This run uses the ASAP7 PDK with modified .lib files. The gates' delay, capacitance and power values were changed, so the results differ from those of the original ASAP7. The other PDK files (.lef, .gds, wire RC) are unchanged.

--- config.mk ---
export PLATFORM = asap7
export DESIGN_NAME = dbus_demux_flat
export DESIGN_NICKNAME = d
export VERILOG_FILES = /design/src/rtl/dbus_demux_if.sv /design/src/rtl/dbus_demux.sv /design/src/flat_wrapper.sv
export SDC_FILE = /design/constraint.sdc
export NUM_CORES = 1
export LEC_CHECK = 0
export BC_NLDM_LIB_FILES = /design/modified/asap7sc7p5t_AO_RVT_FF_nldm_211120.lib /design/modified/asap7sc7p5t_INVBUF_RVT_FF_nldm_220122.lib /design/modified/asap7sc7p5t_OA_RVT_FF_nldm_211120.lib /design/modified/asap7sc7p5t_SIMPLE_RVT_FF_nldm_211120.lib /design/modified/asap7sc7p5t_SEQ_RVT_FF_nldm_220123.lib
export BUFFER_PORTS_ARGS = -buffer_cell BUFx4_ASAP7_75t_R
export CAP_MARGIN = 20
export CORE_MARGIN = 0.75
export CORE_UTILIZATION = 46
export CORNER = BC
export DETAILED_ROUTE_END_ITERATION = 6
export GPL_TIMING_DRIVEN = 0
export PLACE_DENSITY = 0.78
export SYNTH_ARGS = -nofsm -noshare
export SYNTH_HDL_FRONTEND = slang
export SYNTH_SLANG_ARGS = --single-unit
--- constraint.sdc ---
# times in ps, capacitances in fF
create_clock -name clk -period 280 [get_ports clk]
set_input_delay 14 -clock clk [delete_from_list [all_inputs] [get_ports clk]]
set_output_delay 14 -clock clk [all_outputs]
set_load 2 [all_outputs]
--- src/rtl/dbus_demux_if.sv ---
// Bus bundle for dbus_demux: core request/response, broadcast request fields,
// and the per-target handshake. "master" is the core + targets side, "slave" is the demux.
interface dbus_demux_if #(
    parameter int unsigned ADDR_W = 32,
    parameter int unsigned DATA_W = 32
);
    localparam int unsigned BE_W = DATA_W / 8;

    // Core request/response
    logic              req_valid;
    logic              req_ready;
    logic [ADDR_W-1:0] req_addr;
    logic              req_we;
    logic [DATA_W-1:0] req_wdata;
    logic [BE_W-1:0]   req_be;
    logic              resp_valid;
    logic [DATA_W-1:0] resp_rdata;
    logic              resp_err;

    // Latched request, shared by both targets
    logic [ADDR_W-1:0] out_addr;
    logic              out_we;
    logic [DATA_W-1:0] out_wdata;
    logic [BE_W-1:0]   out_be;

    // Target handshakes
    logic              t0_valid;
    logic              t0_ready;
    logic              t0_rvalid;
    logic [DATA_W-1:0] t0_rdata;
    logic              t1_valid;
    logic              t1_ready;
    logic              t1_rvalid;
    logic [DATA_W-1:0] t1_rdata;

    modport master (
        output req_valid, req_addr, req_we, req_wdata, req_be,
        output t0_ready, t0_rvalid, t0_rdata,
        output t1_ready, t1_rvalid, t1_rdata,
        input  req_ready, resp_valid, resp_rdata, resp_err,
        input  out_addr, out_we, out_wdata, out_be,
        input  t0_valid, t1_valid
    );

    modport slave (
        input  req_valid, req_addr, req_we, req_wdata, req_be,
        input  t0_ready, t0_rvalid, t0_rdata,
        input  t1_ready, t1_rvalid, t1_rdata,
        output req_ready, resp_valid, resp_rdata, resp_err,
        output out_addr, out_we, out_wdata, out_be,
        output t0_valid, t1_valid
    );
endinterface

--- src/rtl/dbus_demux.sv ---
// Load/store bus router: steers one outstanding core request to DMEM (target 0) or
// the MMIO window (target 1) and returns its response, or an error on timeout.
module dbus_demux #(
    parameter int unsigned       ADDR_W    = 32,
    parameter int unsigned       DATA_W    = 32,
    parameter logic [ADDR_W-1:0] MMIO_BASE = 32'hFFFF_0000,
    parameter logic [ADDR_W-1:0] MMIO_MASK = 32'hFFFF_0000,
    parameter int unsigned       TIMEOUT   = 255
) (
    input logic         clk,
    input logic         rst_n,
    dbus_demux_if.slave bus
);
    localparam int unsigned BE_W  = DATA_W / 8;
    localparam int unsigned CNT_W = (TIMEOUT > 2) ? $clog2(TIMEOUT) : 1;

    typedef enum logic [1:0] {
        StIdle,
        StIssue,
        StWait,
        StResp
    } state_e;

    state_e            state_q, state_d;
    logic              sel_q, sel_d;
    logic [ADDR_W-1:0] out_addr_q, out_addr_d;
    logic              out_we_q, out_we_d;
    logic [DATA_W-1:0] out_wdata_q, out_wdata_d;
    logic [BE_W-1:0]   out_be_q, out_be_d;
    logic [CNT_W-1:0]  cnt_q, cnt_d;
    logic [DATA_W-1:0] rdata_q, rdata_d;
    logic              err_q, err_d;

    logic              tgt_ready;
    logic              tgt_rvalid;
    logic [DATA_W-1:0] tgt_rdata;
    logic              timeout_hit;

    // Only the selected target's handshake is ever looked at; the other one is ignored.
    assign tgt_ready   = sel_q ? bus.t1_ready  : bus.t0_ready;
    assign tgt_rvalid  = sel_q ? bus.t1_rvalid : bus.t0_rvalid;
    assign tgt_rdata   = sel_q ? bus.t1_rdata  : bus.t0_rdata;
    assign timeout_hit = (cnt_q == CNT_W'(TIMEOUT - 1));

    always_comb begin
        state_d     = state_q;
        sel_d       = sel_q;
        out_addr_d  = out_addr_q;
        out_we_d    = out_we_q;
        out_wdata_d = out_wdata_q;
        out_be_d    = out_be_q;
        cnt_d       = cnt_q;
        rdata_d     = rdata_q;
        err_d       = err_q;

        unique case (state_q)
            StIdle: begin
                if (bus.req_valid) begin
                    out_addr_d  = bus.req_addr;
                    out_we_d    = bus.req_we;
                    out_wdata_d = bus.req_wdata;
                    out_be_d    = bus.req_be;
                    sel_d       = ((bus.req_addr & MMIO_MASK) == MMIO_BASE);
                    cnt_d       = '0;
                    rdata_d     = '0;
                    err_d       = 1'b0;
                    state_d     = StIssue;
                end
            end
            StIssue: begin
                cnt_d = cnt_q + CNT_W'(1);
                // Completion is checked before the timeout so it wins a same-cycle tie.
                if (tgt_ready && (out_we_q || tgt_rvalid)) begin
                    rdata_d = out_we_q ? '0 : tgt_rdata;
                    state_d = StResp;
                end else if (timeout_hit) begin
                    rdata_d = '0;
                    err_d   = 1'b1;
                    state_d = StResp;
                end else if (tgt_ready) begin
                    state_d = StWait;
                end
            end
            StWait: begin
                cnt_d = cnt_q + CNT_W'(1);
                if (tgt_rvalid) begin
                    rdata_d = tgt_rdata;
                    state_d = StResp;
                end else if (timeout_hit) begin
                    rdata_d = '0;
                    err_d   = 1'b1;
                    state_d = StResp;
                end
            end
            StResp: begin
                state_d = StIdle;
            end
            default: begin
                state_d = StIdle;
            end
        endcase
    end

    always_ff @(posedge clk or negedge rst_n) begin
        if (!rst_n) begin
            state_q     <= StIdle;
            sel_q       <= 1'b0;
            out_addr_q  <= '0;
            out_we_q    <= 1'b0;
            out_wdata_q <= '0;
            out_be_q    <= '0;
            cnt_q       <= '0;
            rdata_q     <= '0;
            err_q       <= 1'b0;
        end else begin
            state_q     <= state_d;
            sel_q       <= sel_d;
            out_addr_q  <= out_addr_d;
            out_we_q    <= out_we_d;
            out_wdata_q <= out_wdata_d;
            out_be_q    <= out_be_d;
            cnt_q       <= cnt_d;
            rdata_q     <= rdata_d;
            err_q       <= err_d;
        end
    end

    assign bus.req_ready  = (state_q == StIdle);
    assign bus.t0_valid   = (state_q == StIssue) && !sel_q;
    assign bus.t1_valid   = (state_q == StIssue) && sel_q;
    assign bus.out_addr   = out_addr_q;
    assign bus.out_we     = out_we_q;
    assign bus.out_wdata  = out_wdata_q;
    assign bus.out_be     = out_be_q;
    // Response fields are forced to zero outside the response cycle.
    assign bus.resp_valid = (state_q == StResp);
    assign bus.resp_err   = (state_q == StResp) && err_q;
    assign bus.resp_rdata = (state_q == StResp) ? rdata_q : '0;

    a_one_target: assert property (@(posedge clk) disable iff (!rst_n)
        !(bus.t0_valid && bus.t1_valid));

    a_resp_pulse: assert property (@(posedge clk) disable iff (!rst_n)
        bus.resp_valid |=> !bus.resp_valid);

    a_req_stable: assert property (@(posedge clk) disable iff (!rst_n)
        (state_q == StIssue) |=> $stable({out_addr_q, out_we_q, out_wdata_q, out_be_q}));
endmodule

--- src/flat_wrapper.sv ---
// flat-port wrapper written by rule: the top's interface ports become plain ports
module dbus_demux_flat 
#(
    parameter int unsigned       ADDR_W    = 32,
    parameter int unsigned       DATA_W    = 32,
    parameter logic [ADDR_W-1:0] MMIO_BASE = 32'hFFFF_0000,
    parameter logic [ADDR_W-1:0] MMIO_MASK = 32'hFFFF_0000,
    parameter int unsigned       TIMEOUT   = 255
)
  (clk, rst_n, bus_req_valid, bus_req_addr, bus_req_we, bus_req_wdata, bus_req_be, bus_t0_ready, bus_t0_rvalid, bus_t0_rdata, bus_t1_ready, bus_t1_rvalid, bus_t1_rdata, bus_req_ready, bus_resp_valid, bus_resp_rdata, bus_resp_err, bus_out_addr, bus_out_we, bus_out_wdata, bus_out_be, bus_t0_valid, bus_t1_valid);
  dbus_demux_if #(.ADDR_W(ADDR_W), .DATA_W(DATA_W)) bus_i ();
  input logic clk;
  input logic rst_n;
  input wire logic [$bits(bus_i.req_valid)-1:0] bus_req_valid;
  input wire logic [$bits(bus_i.req_addr)-1:0] bus_req_addr;
  input wire logic [$bits(bus_i.req_we)-1:0] bus_req_we;
  input wire logic [$bits(bus_i.req_wdata)-1:0] bus_req_wdata;
  input wire logic [$bits(bus_i.req_be)-1:0] bus_req_be;
  input wire logic [$bits(bus_i.t0_ready)-1:0] bus_t0_ready;
  input wire logic [$bits(bus_i.t0_rvalid)-1:0] bus_t0_rvalid;
  input wire logic [$bits(bus_i.t0_rdata)-1:0] bus_t0_rdata;
  input wire logic [$bits(bus_i.t1_ready)-1:0] bus_t1_ready;
  input wire logic [$bits(bus_i.t1_rvalid)-1:0] bus_t1_rvalid;
  input wire logic [$bits(bus_i.t1_rdata)-1:0] bus_t1_rdata;
  output wire logic [$bits(bus_i.req_ready)-1:0] bus_req_ready;
  output wire logic [$bits(bus_i.resp_valid)-1:0] bus_resp_valid;
  output wire logic [$bits(bus_i.resp_rdata)-1:0] bus_resp_rdata;
  output wire logic [$bits(bus_i.resp_err)-1:0] bus_resp_err;
  output wire logic [$bits(bus_i.out_addr)-1:0] bus_out_addr;
  output wire logic [$bits(bus_i.out_we)-1:0] bus_out_we;
  output wire logic [$bits(bus_i.out_wdata)-1:0] bus_out_wdata;
  output wire logic [$bits(bus_i.out_be)-1:0] bus_out_be;
  output wire logic [$bits(bus_i.t0_valid)-1:0] bus_t0_valid;
  output wire logic [$bits(bus_i.t1_valid)-1:0] bus_t1_valid;
  assign bus_i.req_valid = bus_req_valid;
  assign bus_i.req_addr = bus_req_addr;
  assign bus_i.req_we = bus_req_we;
  assign bus_i.req_wdata = bus_req_wdata;
  assign bus_i.req_be = bus_req_be;
  assign bus_i.t0_ready = bus_t0_ready;
  assign bus_i.t0_rvalid = bus_t0_rvalid;
  assign bus_i.t0_rdata = bus_t0_rdata;
  assign bus_i.t1_ready = bus_t1_ready;
  assign bus_i.t1_rvalid = bus_t1_rvalid;
  assign bus_i.t1_rdata = bus_t1_rdata;
  assign bus_req_ready = bus_i.req_ready;
  assign bus_resp_valid = bus_i.resp_valid;
  assign bus_resp_rdata = bus_i.resp_rdata;
  assign bus_resp_err = bus_i.resp_err;
  assign bus_out_addr = bus_i.out_addr;
  assign bus_out_we = bus_i.out_we;
  assign bus_out_wdata = bus_i.out_wdata;
  assign bus_out_be = bus_i.out_be;
  assign bus_t0_valid = bus_i.t0_valid;
  assign bus_t1_valid = bus_i.t1_valid;
  dbus_demux #(.ADDR_W(ADDR_W), .DATA_W(DATA_W), .MMIO_BASE(MMIO_BASE), .MMIO_MASK(MMIO_MASK), .TIMEOUT(TIMEOUT)) u_core (.clk(clk), .rst_n(rst_n), .bus(bus_i));
endmodule
--- asap7_excerpts/config.mk ---
# From asap7/config.mk (excerpt)
# A value set with ?= is a default, which the design's own settings replace.
export DONT_USE_CELLS          = *x1p*_ASAP7* *xp*_ASAP7*
export DONT_USE_CELLS          += SDF* ICG*
export MIN_ROUTING_LAYER       ?= M2
export MIN_CLK_ROUTING_LAYER   ?= M4
export MAX_ROUTING_LAYER       ?= M7
--- asap7_excerpts/tech.lef ---
# From asap7/lef/asap7_tech_1x_201209.lef (excerpt)
LAYER M1
  TYPE ROUTING ;
  DIRECTION VERTICAL ;
  PITCH 0.036 ;
  WIDTH 0.018 ;
END M1
LAYER M2
  TYPE ROUTING ;
  DIRECTION HORIZONTAL ;
  WIDTH 0.018 ;
  PITCH 0.045 0.036 ;
END M2
LAYER M3
  TYPE ROUTING ;
  DIRECTION VERTICAL ;
  PITCH 0.036 ;
  WIDTH 0.018 ;
END M3
LAYER M4
  TYPE ROUTING ;
  DIRECTION HORIZONTAL ;
  PITCH 0.048 ;
  WIDTH 0.024 ;
END M4
LAYER M5
  TYPE ROUTING ;
  DIRECTION VERTICAL ;
  PITCH 0.048 ;
  WIDTH 0.024 ;
END M5
LAYER M6
  TYPE ROUTING ;
  DIRECTION HORIZONTAL ;
  PITCH 0.064 ;
  WIDTH 0.032 ;
END M6
LAYER M7
  TYPE ROUTING ;
  DIRECTION VERTICAL ;
  PITCH 0.064 ;
  WIDTH 0.032 ;
  TYPE ROUTING ;
  DIRECTION VERTICAL ;
END M7
# From asap7/lef/asap7sc7p5t_28_R_1x_220121a.lef (excerpt)
SITE asap7sc7p5t
  CLASS CORE ;
  SIZE 0.054 BY 0.270 ;
END asap7sc7p5t
--- asap7_excerpts/setRC.tcl ---
# From asap7/setRC.tcl (excerpt)
# kohm/um and fF/um, for estimates until the routed wires are extracted.
set_layer_rc -layer M2 -resistance 4.62311E-02 -capacitance 1.84542E-01
set_layer_rc -layer M3 -resistance 3.63251E-02 -capacitance 1.53955E-01
set_layer_rc -layer M4 -resistance 2.03083E-02 -capacitance 1.89434E-01
set_layer_rc -layer M5 -resistance 1.93005E-02 -capacitance 1.71593E-01
set_layer_rc -layer M6 -resistance 1.18619E-02 -capacitance 1.76146E-01
set_layer_rc -layer M7 -resistance 1.25311E-02 -capacitance 1.47030E-01
set_wire_rc -signal -resistance 3.23151E-02 -capacitance 1.73323E-01
set_wire_rc -clock -resistance 5.13971E-02 -capacitance 1.44549E-01
--- asap7_excerpts/modified/cells.lib ---
/* Modified .lib (not the original ASAP7 values) */
/* An excerpt, not the whole library; the values are the modified ones that the flow read. Cells:
   for some kinds of gate, the type with the most total area after synthesis of run 1. It also
   covers part of the worst setup path after synthesis of run 1. Delay tables are given for some
   arcs of that path, cut to the rows and columns near its slews and loads. Where several tables fit
   an arc's edges, the slowest sets its delay; tables that set no delay on this path are left out.
   Further tables are examples, with their first few index points only. Units and nominal
   conditions, the same in each file, are given once. Other cells, attributes and tables are
   omitted. */
/* /design/modified/asap7sc7p5t_AO_RVT_FF_nldm_211120.lib (modified) */
library (asap7sc7p5t_AO_RVT_FF_nldm_211120) {
  delay_model : table_lookup;
  capacitive_load_unit (1,ff);
  leakage_power_unit : "1pW";
  time_unit : "1ps";
  voltage_unit : "1V";
  nom_voltage : 0.77;
  lu_table_template (delay_template_7x7_x1) {
    variable_1 : input_net_transition;
    variable_2 : total_output_net_capacitance;
  }
  power_lut_template (power_template_7x7_x1) {
    variable_1 : input_transition_time;
    variable_2 : total_output_net_capacitance;
  }
  cell (AO21x1_ASAP7_75t_R) {
    area : 0.08748;
    leakage_power () {
      value : 83.6554;
    }
    pin (Y) {
      direction : output;
      function : "(A1 * A2) + (B)";
      max_capacitance : 46.08;
      timing () {
        related_pin : "A1";
        timing_sense : positive_unate;
        timing_type : combinational;
        cell_rise (delay_template_7x7_x1) {
          index_1 ("5, 10, 20");
          index_2 ("0.72, 1.44, 2.88");
          values ( \
            "13.2899, 15.7416, 20.133", \
            "14.2362, 16.6919, 21.0775", \
            "15.803, 18.3036, 22.7358" \
          );
        }
      }
      internal_power () {
        related_pin : "B";
        when : "(!A1 * !A2)";
        rise_power (power_template_7x7_x1) {
          index_1 ("5, 10");
          index_2 ("0.72, 1.44");
          values ( \
            "0.176879, 0.185201", \
            "0.168386, 0.175234" \
          );
        }
      }
    }
    pin (A1) {
      direction : input;
      capacitance : 0.79981;
    }
    pin (A2) {
      direction : input;
      capacitance : 0.818083;
    }
    pin (B) {
      direction : input;
      capacitance : 0.818457;
    }
  }
}
/* /design/modified/asap7sc7p5t_INVBUF_RVT_FF_nldm_220122.lib (modified) */
library (asap7sc7p5t_INVBUF_RVT_FF_nldm_211120) {
  lu_table_template (delay_template_7x7_x1) {
    variable_1 : input_net_transition;
    variable_2 : total_output_net_capacitance;
  }
  cell (BUFx2_ASAP7_75t_R) {
    area : 0.0729;
    leakage_power () {
      value : 78.2807;
    }
    pin (Y) {
      direction : output;
      function : "A";
      max_capacitance : 92.16;
    }
    pin (A) {
      direction : input;
      capacitance : 0.69245;
    }
  }
  cell (BUFx3_ASAP7_75t_R) {
    area : 0.08748;
    pin (Y) {
      direction : output;
      function : "A";
      max_capacitance : 92.16;
      timing () {
        related_pin : "A";
        timing_sense : positive_unate;
        timing_type : combinational;
        cell_fall (delay_template_7x7_x1) {
          index_1 ("5, 10, 20");
          index_2 ("5.76, 11.52");
          values ( \
            "19.4725, 25.1338", \
            "21.3703, 27.0338", \
            "25.0113, 30.6899" \
          );
        }
      }
    }
    pin (A) {
      direction : input;
      capacitance : 0.832216;
    }
  }
  cell (BUFx6f_ASAP7_75t_R) {
    area : 0.1458;
    pin (Y) {
      direction : output;
      function : "A";
      max_capacitance : 184.32;
      timing () {
        related_pin : "A";
        timing_sense : positive_unate;
        timing_type : combinational;
        cell_fall (delay_template_7x7_x1) {
          index_1 ("20, 40");
          index_2 ("5.76, 11.52, 23.04");
          values ( \
            "21.3399, 24.5381, 30.2604", \
            "26.6562, 30.0027, 35.8484" \
          );
        }
      }
    }
    pin (A) {
      direction : input;
      capacitance : 1.59979;
    }
  }
  cell (INVx1_ASAP7_75t_R) {
    area : 0.04374;
    leakage_power () {
      value : 40.4441;
    }
    pin (Y) {
      direction : output;
      function : "!A";
      max_capacitance : 46.08;
      timing () {
        related_pin : "A";
        timing_sense : negative_unate;
        timing_type : combinational;
        cell_fall (delay_template_7x7_x1) {
          index_1 ("20, 40");
          index_2 ("0.72, 1.44, 2.88");
          values ( \
            "7.73906, 10.5666, 14.9333", \
            "9.72506, 13.5374, 19.4421" \
          );
        }
      }
    }
    pin (A) {
      direction : input;
      capacitance : 0.642693;
    }
  }
}
/* /design/modified/asap7sc7p5t_OA_RVT_FF_nldm_211120.lib (modified) */
library (asap7sc7p5t_OA_RVT_FF_nldm_211120) {
  lu_table_template (delay_template_7x7_x1) {
    variable_1 : input_net_transition;
    variable_2 : total_output_net_capacitance;
  }
  cell (OAI22x1_ASAP7_75t_R) {
    area : 0.1458;
    leakage_power () {
      value : 111.673;
    }
    pin (Y) {
      direction : output;
      function : "(!A1 * !A2) + (!B1 * !B2)";
      max_capacitance : 46.08;
      timing () {
        related_pin : "A2";
        timing_sense : negative_unate;
        timing_type : combinational;
        when : "(!A1 * B1 * !B2)";
        cell_rise (delay_template_7x7_x1) {
          index_1 ("10, 20");
          index_2 ("0.72, 1.44");
          values ( \
            "12.1523, 14.8524", \
            "15.2073, 18.6816" \
          );
        }
      }
    }
    pin (A1) {
      direction : input;
      capacitance : 1.04195;
    }
    pin (A2) {
      direction : input;
      capacitance : 1.16162;
    }
    pin (B1) {
      direction : input;
      capacitance : 0.960819;
    }
    pin (B2) {
      direction : input;
      capacitance : 1.08686;
    }
  }
}
/* /design/modified/asap7sc7p5t_SIMPLE_RVT_FF_nldm_211120.lib (modified) */
library (asap7sc7p5t_SIMPLE_RVT_FF_nldm_250407) {
  lu_table_template (delay_template_7x7) {
    variable_1 : input_net_transition;
    variable_2 : total_output_net_capacitance;
  }
  power_lut_template (power_template_7x7) {
    variable_1 : input_transition_time;
    variable_2 : total_output_net_capacitance;
  }
  cell (AND2x2_ASAP7_75t_R) {
    area : 0.08748;
    cell_leakage_power : 108.754;
    leakage_power () {
      value : 108.754;
    }
    pin (Y) {
      direction : output;
      function : "(A * B)";
      max_capacitance : 92.16;
      timing () {
        related_pin : "A";
        timing_sense : positive_unate;
        timing_type : combinational;
        cell_rise (delay_template_7x7) {
          index_1 ("5, 10, 20");
          index_2 ("1.44, 2.88");
          values ( \
            "18.4713, 21.6342", \
            "19.7043, 22.8641", \
            "21.9046, 25.0812" \
          );
        }
      }
      internal_power () {
        related_pin : "B";
        rise_power (power_template_7x7) {
          index_1 ("5, 10, 20");
          index_2 ("1.44, 2.88");
          values ( \
            "0.727617, 0.751915", \
            "0.716615, 0.737853", \
            "0.702769, 0.715906" \
          );
        }
      }
    }
    pin (A) {
      direction : input;
      capacitance : 0.656011;
    }
    pin (B) {
      direction : input;
      capacitance : 0.669333;
    }
  }
  cell (NAND2x1_ASAP7_75t_R) {
    area : 0.08748;
    cell_leakage_power : 81.7855;
    leakage_power () {
      value : 81.7855;
    }
    pin (Y) {
      direction : output;
      function : "(!A) + (!B)";
      max_capacitance : 46.08;
      timing () {
        related_pin : "A";
        timing_sense : negative_unate;
        timing_type : combinational;
        cell_rise (delay_template_7x7) {
          index_1 ("5, 10");
          index_2 ("0.72, 1.44");
          values ( \
            "7.91004, 9.95234", \
            "9.58186, 11.6364" \
          );
        }
      }
    }
    pin (A) {
      direction : input;
      capacitance : 1.24083;
    }
    pin (B) {
      direction : input;
      capacitance : 1.24263;
    }
  }
  cell (NOR2x1_ASAP7_75t_R) {
    area : 0.08748;
    cell_leakage_power : 69.2681;
    leakage_power () {
      value : 69.2681;
    }
    pin (Y) {
      direction : output;
      function : "(!A * !B)";
      max_capacitance : 46.08;
      timing () {
        related_pin : "A";
        timing_sense : negative_unate;
        timing_type : combinational;
        cell_rise (delay_template_7x7) {
          index_1 ("5, 10");
          index_2 ("0.72, 1.44");
          values ( \
            "10.7772, 13.7777", \
            "12.713, 15.8093" \
          );
        }
      }
    }
    pin (A) {
      direction : input;
      capacitance : 1.3618;
    }
    pin (B) {
      direction : input;
      capacitance : 1.38024;
    }
  }
  cell (OR2x2_ASAP7_75t_R) {
    area : 0.08748;
    cell_leakage_power : 113.207;
    leakage_power () {
      value : 113.207;
    }
    pin (Y) {
      direction : output;
      function : "(A) + (B)";
      max_capacitance : 92.16;
      timing () {
        related_pin : "B";
        timing_sense : positive_unate;
        timing_type : combinational;
        cell_fall (delay_template_7x7) {
          index_1 ("40, 80");
          index_2 ("1.44, 2.88, 5.76");
          values ( \
            "31.6947, 34.8533, 40.0838", \
            "39.6514, 42.9686, 48.3275" \
          );
        }
      }
    }
    pin (A) {
      direction : input;
      capacitance : 0.734872;
    }
    pin (B) {
      direction : input;
      capacitance : 0.732214;
    }
  }
  cell (TIEHIx1_ASAP7_75t_R) {
    area : 0.04374;
    cell_leakage_power : 0.761064;
    leakage_power () {
      value : 0.761064;
    }
    pin (H) {
      direction : output;
      function : "1";
    }
  }
  cell (XNOR2x2_ASAP7_75t_R) {
    area : 0.16038;
    cell_leakage_power : 140.472;
    leakage_power () {
      value : 140.472;
    }
    pin (Y) {
      direction : output;
      function : "(A * B) + (!A * !B)";
      max_capacitance : 92.16;
      timing () {
        related_pin : "A";
        timing_sense : non_unate;
        timing_type : combinational;
        cell_rise (delay_template_7x7) {
          index_1 ("5, 10");
          index_2 ("1.44, 2.88");
          values ( \
            "29.4441, 32.6638", \
            "31.0848, 34.3122" \
          );
        }
      }
    }
    pin (A) {
      direction : input;
      capacitance : 0.930726;
    }
    pin (B) {
      direction : input;
      capacitance : 0.872332;
    }
  }
}
/* /design/modified/asap7sc7p5t_SEQ_RVT_FF_nldm_220123.lib (modified) */
library (asap7sc7p5t_SEQ_RVT_FF_nldm_220123) {
  lu_table_template (delay_template_7x7) {
    variable_1 : input_net_transition;
    variable_2 : total_output_net_capacitance;
  }
  power_lut_template (passive_power_template_7x1) {
    variable_1 : input_transition_time;
  }
  cell (DFFASRHQNx1_ASAP7_75t_R) {
    area : 0.37908;
    leakage_power () {
      value : 234.525;
    }
    pin (QN) {
      direction : output;
      function : "IQN";
      max_capacitance : 46.08;
      timing () {
        related_pin : "CLK";
        timing_sense : non_unate;
        timing_type : rising_edge;
        cell_fall (delay_template_7x7) {
          index_1 ("5, 10, 20");
          index_2 ("5.76, 11.52");
          values ( \
            "81.2015, 103.573", \
            "83.4119, 105.783", \
            "87.4512, 109.818" \
          );
        }
      }
    }
    pin (CLK) {
      direction : input;
      capacitance : 0.639003;
      internal_power () {
        when : "(!D * !RESETN * !SETN * !QN)";
        rise_power (passive_power_template_7x1) {
          index_1 ("5, 10, 20");
          values ( \
            "0.337845, 0.332957, 0.328222" \
          );
        }
      }
    }
    pin (D) {
      direction : input;
      capacitance : 0.791755;
    }
    pin (RESETN) {
      direction : input;
      capacitance : 1.01969;
    }
    pin (SETN) {
      direction : input;
      capacitance : 1.47886;
    }
    ff (IQN,IQNN) {
      clear : "!SETN";
      clocked_on : "CLK";
      next_state : "!D";
      preset : "!RESETN";
    }
  }
}
Results with the modified .lib:
Word-level counts from Yosys, hierarchy flattened
Index checks and enable logic that the tools add are counted.

Divide/modulo/power cells: 0. Bitwise gates (word level): 0. Shift operators: 0. Multiply operators: 0. Equality and inequality tests: 10. Multiplexer cells: 24. Magnitude comparators: 0. Reductions and logical operators: 15. Add/subtract/negate cells: 1.

Operators by type and width (number): 32-bit two-way mux (7); 32-bit case mux with 3 select lines (1); 16-bit == test, second input constant (1); 8-bit case mux with 2 select lines (1); 2-bit two-way mux (6); 8-bit by 1-bit adder with 8-bit output, second input constant (1); 8-bit == test, second input constant (1); 8-bit two-way mux (1); 2-bit case mux with 4 select lines (1); 1-bit two-way mux (6); 2-bit != test, second input constant (3); 2-bit AND reduction (3); 2-bit == test, second input constant (2); 1-bit logical AND (4); 4-bit by 1-bit != test with 1-bit output, second input constant (1); 4-bit AND reduction (1); 3-bit by 1-bit != test with 1-bit output, second input constant (1); 1-bit case mux with 3 select lines (1); 3-bit AND reduction (1); 3-bit nonzero test (1); 2-bit by 1-bit == test with 1-bit output, second input constant (1); 2-bit zero test (1); 2-bit nonzero test (1); 2-bit OR reduction (1); 2 further kinds (2).

ROM bits: 0. Latch bits: 0. Word-level logic and storage cells: 59. Output and inout bits: 106. Register bits: 113. RAM bits: 0. Memories: 0. Input port bits: 140.

Depth between registers and ports, before layout
Gate-level depths: netlist of run 1.

Word-level depth: 5. Mapped depth: 7. Gate-level depth less buffers: 5.

Least setup slack after synthesis of run 1
Ideal clock, no wire load.

Path kind: flip-flop to flip-flop. From: register u_core.state_q[0]. To: register u_core.rdata_q[0]. Stages on the path, launching flop included: 8. Data required time: 255.9 ps. Data arrival time: 259.7 ps. Path slack: -3.8 ps. Clock period less this slack: 283.8 ps. Library setup time: 24.1 ps. Path through: DFFASRHQNx1 -> OR2x2 -> BUFx3 -> OAI21x1 -> INVx1 -> OA31x2 -> BUFx6f -> OAI22x1.

Word-level cells in the longest chain between the ends: 3.

RTL lines: from (decl) (line dbus_demux.sv:24) `state_e state_q, state_d;`; from (signal assigned) (line dbus_demux.sv:106) `state_q <= StIdle;`; from (signal assigned) (line dbus_demux.sv:116) `state_q <= state_d;`; 2-bit == test, or another cell as far along (line dbus_demux.sv:56) `unique case (state_q)`; 3-bit nonzero test (no source line) / 2-bit != test (equally long branches); 2-bit AND reduction (no source line); to (signal assigned) (line dbus_demux.sv:123) `rdata_q <= rdata_d;`; to (decl) (line dbus_demux.sv:31) `logic [DATA_W-1:0] rdata_q, rdata_d;`.

Parallel ways exist; a longest one is shown, timed or not. A chain may end at the register's enable or synchronous reset.

Final worst setup path of run 1
From: register u_core.state_q[0]. To: output bus_resp_rdata[6].

Word-level cells in the longest chain between the ends: 2.

RTL lines: 2-bit == test (line dbus_demux.sv:138) `assign bus.resp_rdata = (state_q == StResp) ? rdata_q : '0;`; 32-bit two-way mux (line dbus_demux.sv:138); to (decl) (line flat_wrapper.sv:27) `output wire logic [$bits(bus_i.resp_rdata)-1:0] bus_resp_rdata;`.

Every way passes these cells.

Cells and area after synthesis of run 1, for the excerpt's cell types
Instances and area: DFFASRHQNx1 (number 113, area 42.836 sq um); AND2x2 (number 104, area 9.098 sq um); AO21x1 (number 78, area 6.823 sq um); OAI22x1 (number 33, area 4.811 sq um); INVx1 (number 82, area 3.587 sq um); NOR2x1 (number 37, area 3.237 sq um); BUFx2 (number 27, area 1.968 sq um); BUFx6f (number 4, area 0.583 sq um); NAND2x1 (number 4, area 0.350 sq um); OR2x2 (number 4, area 0.350 sq um); XNOR2x2 (number 2, area 0.321 sq um); BUFx3 (number 2, area 0.175 sq um); TIEHIx1 (number 1, area 0.044 sq um); other types (15) (number 66, area 7.348 sq um); all cells (number 557, area 81.531 sq um).

Worst setup path after synthesis of run 1, arc by arc
Ideal clock, no wire load.

Path kind: flip-flop to flip-flop. Clock arrival at the launching flip-flop: 0.0 ps.

Arcs: DFFASRHQNx1 (pins CLK->QN, edge in and out rise->fall, slew at the input 0.0 ps, fanout 8, load capacitance 6.11 fF, arc delay 80.3 ps); OR2x2 (pins B->Y, edge in and out fall->fall, slew at the input 60.6 ps, fanout 1, load capacitance 0.83 fF, arc delay 34.4 ps); BUFx3 (pins A->Y, edge in and out fall->fall, slew at the input 10.4 ps, fanout 8, load capacitance 8.79 fF, arc delay 24.5 ps); OAI21x1 (pins B->Y, edge in and out fall->rise, slew at the input 20.8 ps, fanout 5, load capacitance 3.39 fF, arc delay 17.9 ps); INVx1 (pins A->Y, edge in and out rise->fall, slew at the input 36.6 ps, fanout 2, load capacitance 1.64 fF, arc delay 13.8 ps); OA31x2 (pins B1->Y, edge in and out fall->fall, slew at the input 17.0 ps, fanout 6, load capacitance 7.84 fF, arc delay 45.7 ps); BUFx6f (pins A->Y, edge in and out fall->fall, slew at the input 34.3 ps, fanout 10, load capacitance 11.61 fF, arc delay 28.5 ps); OAI22x1 (pins A2->Y, edge in and out fall->rise, slew at the input 16.6 ps, fanout 1, load capacitance 0.79 fF, arc delay 14.5 ps).

Data arrival time: 259.7 ps. Data required time: 255.9 ps. Path slack: -3.8 ps.

Results with the modified .lib:
==> out/metrics.cfg, run 1 <==
[floorplan]
die-area_um2 = 219.4
rows = 49
die_x_um = 14.81
die_y_um = 14.81
ios = 246
initial_core_util_pct = 46.39
core_area_um2 = 175.7

[detailed_routing]
drtPass1Iterations = 4
wl_mm = 3.142
antenna_left = 0
vias = 9046
wl_per_cell_um = 2.152
remaining_drc_errors = 0
via_per_inst = 6.196
dr.first_iter.drc_count = 176

[power_and_ir_drop]
switchingPower_w = 0.001460
pwr-share-clk_pct = 22.7
p_sw_share_pct = 33.69
p_int_w = 0.002874
vdd_ir_drop_max_v = 0.01041
sequentialPowerShare_pct = 25.8
pwr-share-comb_pct = 51.5
power.leakage_nw = 86.82
powerDensity_nw_per_um2 = 28290

[clocking]
cts_buffer_depth = 2
cts_tree = built
htreeDepth = 4
clk_pin_slew_ps = 14
root_buffer = BUFx4
clkLatencyLatePin_ps = 79
clkSinkCount = 113
cts-buffers-inserted = 17

[outcome]
violations = negative setup slack
status = finished with violations

[timing]
min_period_over_period_pct = 103.8
tightest_slew_ps = 143.2
max_freq_mhz = 3439
drv_slew = 0
period_needed_ps = 290.8
relSlewSlack_pct = 55.24
rsz0062_at_grt = yes
finalHoldViolations = 0
worst_slack_ps = -10.75
setup_viol = 47
fin_worst_skew_ps = 4.297

[cells_and_area]
antenna_cells = 0
final_core_util_pct = 87.19
fill_cells = 568
synthToLayoutAreaGrowth_pct = 87.95
fin_nets = 1489
drive_gt1_share_pct = 62.26

[global_routing]
use_m4_pct = 7.472
busiest_layer = M2
m2_usage_pct = 28.01
grt_pass1_wl_mm = 3.638
grt_pass1_vias = 7377
grtUsagem3_pct = 26.49
grt_max_degree = 114
grt.total_usage_pct = 13.21
gr-total-overflow = 0

[synth]
ys_seq_area_share_pct = 52.54
ys_types = 28
synthCells = 557
yosysWarningCount = 1
ys_ff_latch = 113
synthesis.area_um2 = 81.53
syn_area_per_cell_um2 = 0.1464

[setup_path]
cp-endpoint = bus_resp_rdata[6]
crit_path_end_kind = primary output
crit_arrival_ps = 277
rr_startpoint = u_core.sel_q
crit_required_ps = 266
reg2reg_to = u_core.rdata_q[10]
reg2reg_depth = 7
path_max_fanout = 10
ff2ff_setup_slack_ps = -8
crit_start = u_core.state_q[0]
critPathKind = reg2out
cp-start-kind = flip-flop

[placement]
place_hpwl_mm = 1.472
io_buffers = 245
place_congestion = 0.5571
pre_cts_ws_ps = -22.61

[flow_run]
drv_cap = 0

[min_path]
hold_class = in2reg

-- synth_stat cells --
cell         instances  area (um^2)
DFFASRHQNx1        113        42.84
AND2x2             104        9.098
INVx1               82        3.587
AO21x1              78        6.823
NOR2x1              37        3.237
OAI22x1             33        4.811
AOI21x1             32        3.732
BUFx2               27        1.968
AND3x1               8       0.6998
AND4x1               5       0.5103
BUFx6f               4       0.5832
NAND2x1              4       0.3499
OA21x2               4       0.4082
OR2x2                4       0.3499
OA211x2              3       0.3499
OR4x1                3       0.3062
BUFx3                2       0.1750
OAI21x1              2       0.2333
OR5x1                2       0.2333
XNOR2x2              2       0.3208
AND5x1               1       0.1166
INVx2                1      0.05832
INVx3                1      0.07290
NOR3x1               1       0.1604
OA31x2               1       0.2187
OR3x1                1      0.08748
TIEHIx1              1      0.04374
XOR2x2               1       0.1604
-- flip-flops by register name, indices dropped and copies added, names as in the netlist --
name                  flops
u_core.bus.out_addr      32
u_core.err_q              1
u_core.bus.out_be         4
u_core.rdata_q           32
u_core.sel_q              1
u_core.bus.out_wdata     32
u_core.state_q            2
u_core.bus.out_we         1
u_core.cnt_q              8
-- what timing repair did --
action / 4_1_cts / 5_1_grt
hold buffers: 212 / 186
setup endpoints to repair: 67 / 62
gates cloned: 4 / 0
setup buffers: 7 / 5
endpoints found under the hold margin: 209 / 117
resized for setup: 30 / 21
pin swaps: 3 / 5
-- critical path: stages (launching register included) --
cell	delay (ps)
DFFASRHQNx1	66
OR2x2	31
BUFx6f	23
BUFx12f	23
NOR2x1	19
BUFx4	28
-- layer usage --
metal  routed length [um]  up-vias
M1                      -     3263
M2                    911     4737
M3                   1635      911
M4                    487      135
M5                    108        0
M6                      0        0
M7                      0        -
-- final cells by class --
class	instances	area (um^2)	area share, %
timing repair buffer	660	56.59	36.93
sequential	113	42.84	27.95
multi-input combinational	327	32.69	21.33
clock buffer	22	5.234	3.416
tie	113	4.943	3.225
inverter	84	3.762	2.455
buffer	33	3.470	2.265
tap	98	2.858	1.865
clock inverter	10	0.8602	0.5614
-- worst min path at each step --
stage | slack, ps | depth (start not counted) | from | end
floorplan | -10 | 0 | rst_n | u_core.bus.out_addr[0]
global placement | 38 | 3 | bus_t1_rdata[8] | u_core.rdata_q[8]
detailed placement | 39 | 3 | bus_t1_rdata[8] | u_core.rdata_q[8]
CTS | -33 | 3 | bus_req_addr[27] | u_core.bus.out_addr[27]
global route | 0.6 | 5 | bus_req_addr[17] | u_core.bus.out_addr[17]
finish | 3 | 6 | bus_t1_rdata[19] | u_core.rdata_q[19]
-- layout by cell type, fill, tap and decap left out, drive strengths merged, types with 3 or more instances in the layout --
cell type / instances
BUF: 715
DFFASRHQN: 113
TIEHI: 113
AND2: 104
INV: 93
AO21: 78
NOR2: 37
OAI22: 33
AOI21: 32
AND3: 8
AND4: 5
NAND2: 4
OR2: 4
OA21: 4
OR4: 3
OA211: 3
-- cells by family (layout without fill, tap and decap cells) --
kind of cell    after synthesis  after routing  share of synthesized area, %
simple gates                170            170                         18.58
buf+inv                     117            809                         7.904
compound gates              153            154                         20.33
other cells                   1            113                       0.05365
flops                       113            113                         52.54
xor+xnor                      3              3                        0.5901
-- metrics by stage --
stage	instances	power [W]	setup TNS [ps]	instance area, um^2	hold slack, ps
after global routing	1460	0.004426	-541.8	153.2	0.5892
final	1460	0.004334	-186.7	153.2	2.957
after global placement	1012	0.002934	-597.4	114.3	38.50
after detailed placement	1012	0.002945	-631.3	114.3	38.74
after CTS	1267	0.004124	-80.55	137.8	-32.80
after floorplan	669	0.002285	0	86.46	-10.34
-- power groups by stage --
stage | combinational [W] | clock [W] | sequential (W)
6_report | 0.00223 | 0.000984 | 0.00112
5_1_grt | 0.00229 | 0.00101 | 0.00113
4_1_cts | 0.00204 | 0.000982 | 0.00110
3_5_place_dp | 0.00182 | 0 | 0.00112
3_3_place_gp | 0.00182 | 0 | 0.00112
2_1_floorplan | 0.00118 | 0 | 0.00111
Power figures use the tool's default switching activity.
==> inputs of run 2 (changes only) <==
- CELL_PAD_IN_SITES_DETAIL_PLACEMENT: default -> 1
- CELL_PAD_IN_SITES_GLOBAL_PLACEMENT: default -> 1
- CORE_UTILIZATION: 46 -> 35
- PLACE_DENSITY: 0.78 -> 0.77
Results with the modified .lib:
==> run 2 against run 1 <==
The flow still finishes with violations (negative setup slack). Utilization is 19 points lower. Sequential share of layout area is 0.66 points lower. First-iteration DRC count is 48% lower. Critical path depth is 2 higher. Power is 6.6% higher. Cell area is 2.4% higher. Sequential cell count stayed put. Worst hold slack worse by 2.6 ps. Wire length is 17% higher.
==> out/metrics.cfg, run 2 (synthesis results as in run 1) <==
[clocking]
clkSinkCount = 113  ; unchanged
cts_tree = built
cts_buffer_depth = 2  ; unchanged
clkLatencyLatePin_ps = 81  ; +2 ps
clk_pin_slew_ps = 17  ; +2 ps
htreeDepth = 4  ; unchanged
root_buffer = BUFx4
cts-buffers-inserted = 17  ; unchanged

[cells_and_area]
stdcell_count = 1483  ; +1.6%
antenna_cells = 0  ; unchanged
fin_nets = 1498  ; +0.60%
layout_commonest_cell = BUFx2
synthToLayoutAreaGrowth_pct = 92.49
drive_gt1_share_pct = 63.82  ; +1.6 points
most-common-layout-cells = 418 x BUFx2, 217 x BUFx4, 113 x DFFASRHQNx1, 113 x TIEHIx1, 102 x AND2x2

[power_and_ir_drop]
vdd_ir_drop_max_v = 0.01002  ; -3.8%
p_int_w = 0.003057  ; +6.4%
power.leakage_nw = 90.27  ; +4.0%
pwr-share-comb_pct = 51.1  ; -0.4 points
powerDensity_nw_per_um2 = 29430  ; +4.0%
power_w = 0.004618  ; +6.6%
sequentialPowerShare_pct = 24.5  ; -1.3 points
switchingPower_w = 0.001561  ; +6.9%
pwr-share-clk_pct = 24.5  ; +1.8 points
p_sw_share_pct = 33.80  ; +0.11 points

[setup_path]
cp-start-kind = flip-flop
cp.depth = 7  ; +2
critPathKind = reg2reg
crit_required_ps = 335  ; +69 ps
path_max_fanout = 8  ; -2
rr_startpoint = u_core.sel_q
crit_chain = BUFx6f > AND2x4 > AO21x2 > OA211x2 > OA31x2 > BUFx6f > OAI22x1
reg2reg_to = u_core.rdata_q[1]
crit_arrival_ps = 352  ; +76 ps
crit_path_end_kind = flip-flop
reg2reg_depth = 7  ; unchanged
cpMaxStageDelayCell = DFFASRHQNx1
critPathBufInv = 2  ; -1
cp_top_family = compound AO/OA/AOI/OAI gates
ff2ff_setup_slack_ps = -17  ; -9 ps
crit_start = u_core.sel_q
path_common_cell = BUFx6f
max_stage_delay_ps = 65  ; about the same

[placement]
place_hpwl_mm = 1.642  ; +12%
place_inst = 1026  ; +1.4%
io_buffers = 245  ; unchanged
pre_cts_ws_ps = -23.02  ; -0.4073 ps
place_congestion = 0.5360  ; -3.8%

[timing]
period_needed_ps = 297.0  ; +6.258 ps
setup_viol = 62  ; +32%
min_period_over_period_pct = 106.1  ; +2.2 points
finalHoldViolations = 0  ; unchanged
rsz0062_at_grt = yes
tns_ps = -486.1  ; -299.4 ps
holdWs_ps = 0.3469  ; -2.610 ps
relSlewSlack_pct = 44.72  ; -11 points
drv_slew = 0  ; unchanged
worst_slack_ps = -17.01  ; -6.258 ps
tightest_slew_ps = 176.9  ; +33.67 ps
fin_worst_skew_ps = 5.949  ; +1.652 ps
max_freq_mhz = 3367  ; -2.1%

[detailed_routing]
drtPass1Iterations = 4  ; unchanged
remaining_drc_errors = 0  ; unchanged
antenna_left = 0  ; unchanged
dr.first_iter.drc_count = 91  ; -48%
vias = 9109  ; +0.70%
wl_mm = 3.669  ; +17%
wl_per_cell_um = 2.474  ; +15%
via_per_inst = 6.142  ; -0.87%

[global_routing]
gr-total-overflow = 0  ; unchanged
grt_pass1_wl_mm = 4.076  ; +12%
grt_pass1_vias = 7793  ; +5.6%
grt_max_degree = 114  ; unchanged
grt.total_usage_pct = 11.48  ; -1.7 points

[min_path]
hold-path-endpoint = u_core.rdata_q[19]
hold_depth = 6  ; unchanged
hold_class = in2reg
hold_start = bus_t1_rdata[19]

[floorplan]
die-area_um2 = 281.0  ; +28%
core_area_um2 = 230.2  ; +31%
initial_core_util_pct = 35.41  ; -11 points
ios = 246  ; unchanged
die_x_um = 16.76  ; +13%
die_y_um = 16.76  ; +13%
rows = 56  ; +14%

[flow_run]
drv_cap = 0  ; unchanged

[outcome]
violations = negative setup slack
status = finished with violations

==> run 2: cell types whose count changed in the layout (fill, tap and decap cells not counted), moves of 5 or more <==
cell / change
BUFx3: +7
NOR2x1: -12
BUFx4: -15
BUFx4f: +15
NOR2x2: +12
INVx1: -5
==> run 2: layout make-up <==
cell class / instances / area [um^2]
well taps: 112 / 3.266
clock inverters: 8 / 1.094
tie cells: 113 / 4.943
fillers: 1874 / 73.31
repair buffers: 671 / 58.16
inverters: 84 / 3.776
flip-flops and latches: 113 / 42.84
clock buffers: 24 / 6.109
multi-input cells: 326 / 33.24
plain buffers: 32 / 3.514
==> run 2: power groups by stage <==
stage,logic (W),registers (W),clock network (W)
floorplan,0.00118,0.00111,0
global placement,0.00183,0.00112,0
detailed placement,0.00183,0.00112,0
CTS,0.00206,0.00110,0.00113
global route,0.00242,0.00114,0.00115
finish,0.00236,0.00113,0.00113
==> run 2: worst max-delay path by stage <==
| stage | endpoint | slack (ps) |
|---|---|---|
| floorplan | u_core.rdata_q[0] | 1 |
| global placement | u_core.rdata_q[4] | -23 |
| detailed placement | u_core.rdata_q[28] | -23 |
| CTS | u_core.rdata_q[0] | -5 |
| global route | u_core.rdata_q[1] | -21 |
| finish | u_core.rdata_q[1] | -17 |
==> run 2: what timing repair did <==
action / CTS / global route
endpoints found under the hold margin: 176 / 98
setup buffers: 9 / 10
endpoints found under the setup margin: 67 / 65
gates resized for setup: 31 / 59
pin swaps: 5 / 8
cloned: 3 / 4
hold buffers: 216 / 182
==> run 2: per-layer routing <==
metal	up-vias	GRT usage [%]	routed length (um)	share of wire (%)
M7	-	0	0	0
M6	0	0	0	0
M5	0	2.637	107	2.9
M4	141	6.376	395	11
M3	696	24.01	1996	54
M2	4994	23.24	1169	32
M1	3278	-	-	-
==> run 2: metrics by stage <==
step | cell area, um^2 | util, %
after floorplan | 86.46 | -
after global placement | 114.7 | 49.83
after detailed placement | 114.7 | 49.83
after CTS | 139.7 | 60.68
after global routing | 156.9 | 68.16
final | 156.9 | 68.16
==> run 2: worst min-delay path: cells and delay by family <==
| family | cells | cell delay (ps) |
|---|---|---|
| buffers and inverters | 4 | 67 |
| AOI/OAI and AO/OA | 2 | 19 |
==> inputs of run 3 (changes only) <==
- REMOVE_ABC_BUFFERS: default -> 1
Results with the modified .lib:
==> run 3 against run 2 <==
The flow still finishes with violations (negative setup slack). Final cell count is 0.74% lower. Wire length grew 9.3%. Largest cell class unchanged. Sequential cell count unchanged. Clock power fell by 15%. Sequential share of layout area shrank 0.13 points. Global-route usage up 0.85 points. Non-clock buffer count fell by 13. Die area unchanged. Cell area rose by 0.46%. Worst setup slack got worse by 4.4 ps. Count of clock-buffer cells in the layout fell by 4. Worst hold slack improved by 2.6 ps.
==> out/metrics.cfg, run 3 (synthesis results as in run 1) <==
[floorplan]
initial_core_util_pct = 35.41  ; unchanged
ios = 246  ; unchanged
core_area_um2 = 230.2  ; unchanged
die-area_um2 = 281.0  ; unchanged
die_x_um = 16.76  ; unchanged
die_y_um = 16.76  ; unchanged
rows = 56  ; unchanged

[global_routing]
grt_pass1_wl_mm = 4.312  ; +5.8%
grt_pass1_vias = 7646  ; -1.9%
busiest_layer = M3
gr-total-overflow = 0  ; unchanged
grt_max_degree = 114  ; unchanged
m2_usage_pct = 25.11  ; +1.9 points
use_m4_pct = 7.186  ; +0.81 points
grt.total_usage_pct = 12.34  ; +0.85 points
grtUsagem3_pct = 25.84  ; +1.8 points

[cells_and_area]
multiInputGateArea_um2 = 33.88  ; +1.9%
fill_cells = 1847  ; -1.4%
drive_gt1_share_pct = 63.68  ; -0.15 points
most-common-layout-cells = 409 x BUFx2, 233 x BUFx4, 113 x DFFASRHQNx1, 113 x TIEHIx1, 101 x AND2x2
layout_commonest_cell = BUFx2
ff_latch_area_um2 = 42.84  ; unchanged
synthToLayoutAreaGrowth_pct = 93.38
antenna_cells = 0  ; unchanged
fin_nets = 1487  ; -0.73%

[detailed_routing]
vias = 9393  ; +3.1%
via_per_inst = 6.381  ; +3.9%
wl_mm = 4.010  ; +9.3%
wl_per_cell_um = 2.724  ; +10%
dr.first_iter.drc_count = 191  ; +110%
remaining_drc_errors = 0  ; unchanged
drtPass1Iterations = 4  ; unchanged
antenna_left = 0  ; unchanged

[power_and_ir_drop]
sequentialPowerShare_pct = 25.6  ; +1.1 points
switchingPower_w = 0.001621  ; +3.8%
power.leakage_nw = 89.97  ; -0.32%
powerDensity_nw_per_um2 = 28470  ; -3.3%
p_sw_share_pct = 36.11  ; +2.3 points
p_int_w = 0.002867  ; -6.2%
vdd_ir_drop_max_v = 0.008433  ; -16%
pwr-share-comb_pct = 53.2  ; +2.1 points
pwr-share-clk_pct = 21.3  ; -3.2 points

[clocking]
htreeDepth = 4  ; unchanged
cts_buffer_depth = 2  ; unchanged
clk_pin_slew_ps = 15  ; -2 ps
root_buffer = BUFx4
clkSinkCount = 113  ; unchanged
cts-buffers-inserted = 17  ; unchanged
cts_tree = built
clkLatencyLatePin_ps = 80  ; about the same

[setup_path]
rr_startpoint = u_core.sel_q
reg2reg_depth = 9  ; +2
crit_arrival_ps = 358  ; +5 ps
cp-start-kind = flip-flop
path_max_fanout = 17  ; +9
reg2reg_to = u_core.rdata_q[19]
ff2ff_setup_slack_ps = -21  ; -4 ps
critPathKind = reg2reg
crit_required_ps = 336  ; about the same
crit_path_end_kind = flip-flop

[timing]
tns_ps = -897.5  ; -411.4 ps
max_freq_mhz = 3318  ; -1.5%
worst_slack_ps = -21.42  ; -4.412 ps
period_needed_ps = 301.4  ; +4.412 ps
holdWs_ps = 2.978  ; +2.631 ps
min_period_over_period_pct = 107.7  ; +1.6 points
drv_slew = 0  ; unchanged
finalHoldViolations = 0  ; unchanged
tightest_slew_ps = 111.5  ; -65.45 ps
relSlewSlack_pct = 65.17  ; +20 points
fin_worst_skew_ps = 5.763  ; -0.1864 ps
rsz0062_at_grt = yes
setup_viol = 89  ; +44%

[min_path]
hold_class = in2reg
hold_start = bus_t1_rdata[27]
hold-path-endpoint = u_core.rdata_q[27]
hold_depth = 6  ; unchanged

[placement]
pre_cts_ws_ps = -300.6  ; -277.6 ps
place_congestion = 0.5451  ; +1.7%
io_buffers = 245  ; unchanged
place_hpwl_mm = 1.570  ; -4.4%

[outcome]
status = finished with violations
violations = negative setup slack

[flow_run]
drv_cap = 0  ; unchanged

==> run 3: cell type report <==
cell class	count	share of cell area, %
clock inverters	12	2.016
clock buffers	20	2.765
repair buffers	690	38.92
inverters	84	2.432
tie cells	113	3.135
flip-flops and latches	113	27.17
multi-input cells	328	21.49
well taps	112	2.071
==> run 3: worst max-delay path by stage <==
stage	from	end	slack [ps]
6_report	u_core.sel_q	u_core.rdata_q[19]	-21
4_1_cts	u_core.sel_q	u_core.rdata_q[4]	-19
2_1_floorplan	u_core.sel_q	u_core.rdata_q[0]	-241
3_3_place_gp	u_core.sel_q	u_core.rdata_q[12]	-337
3_5_place_dp	u_core.sel_q	u_core.rdata_q[29]	-301
5_1_grt	u_core.sel_q	u_core.rdata_q[13]	-28
==> run 3: per-stage QoR <==
step           std cells  utilization [%]  power [W]  area (um^2)
5_1_grt             1472            68.48   0.004583        157.7
2_1_floorplan        636                -   0.002283        83.70
3_3_place_gp         993            48.63   0.002985        112.0
4_1_cts             1259            60.50   0.004121        139.3
3_5_place_dp         998            49.39   0.002970        113.7
6_report            1472            68.48   0.004488        157.7
==> run 3: power groups by stage <==
stage          logic [W]  clock network [W]  registers, W
2_1_floorplan    0.00117                  0       0.00111
3_3_place_gp     0.00186                  0       0.00113
3_5_place_dp     0.00184                  0       0.00113
4_1_cts          0.00207           0.000951       0.00110
5_1_grt          0.00245           0.000980       0.00116
6_report         0.00239           0.000955       0.00115
==> run 3: metal layers <==
metal	vias to the layer above	wire length (um)
M7	-	2
M6	2	7
M5	4	89
M4	105	469
M3	822	2159
M2	5200	1282
M1	3260	-
==> run 3: critical path, cell delays in order (launching register included) <==
cell	delay [ps]
DFFASRHQNx1	58
BUFx3	27
BUFx12f	20
AND2x4	17
AO21x2	14
BUFx3	16
AND4x1	37
NOR2x2	24
BUFx6f	29
OAI22x1	24
==> run 3: what timing repair did <==
item / CTS / global route
setup buffers: 16 / 11
gates cloned: 2 / 2
endpoints found under the hold margin: 190 / 194
setup endpoints to repair: 128 / 77
pin swaps: 11 / 24
hold buffers: 211 / 198
gates resized for setup: 18 / 42
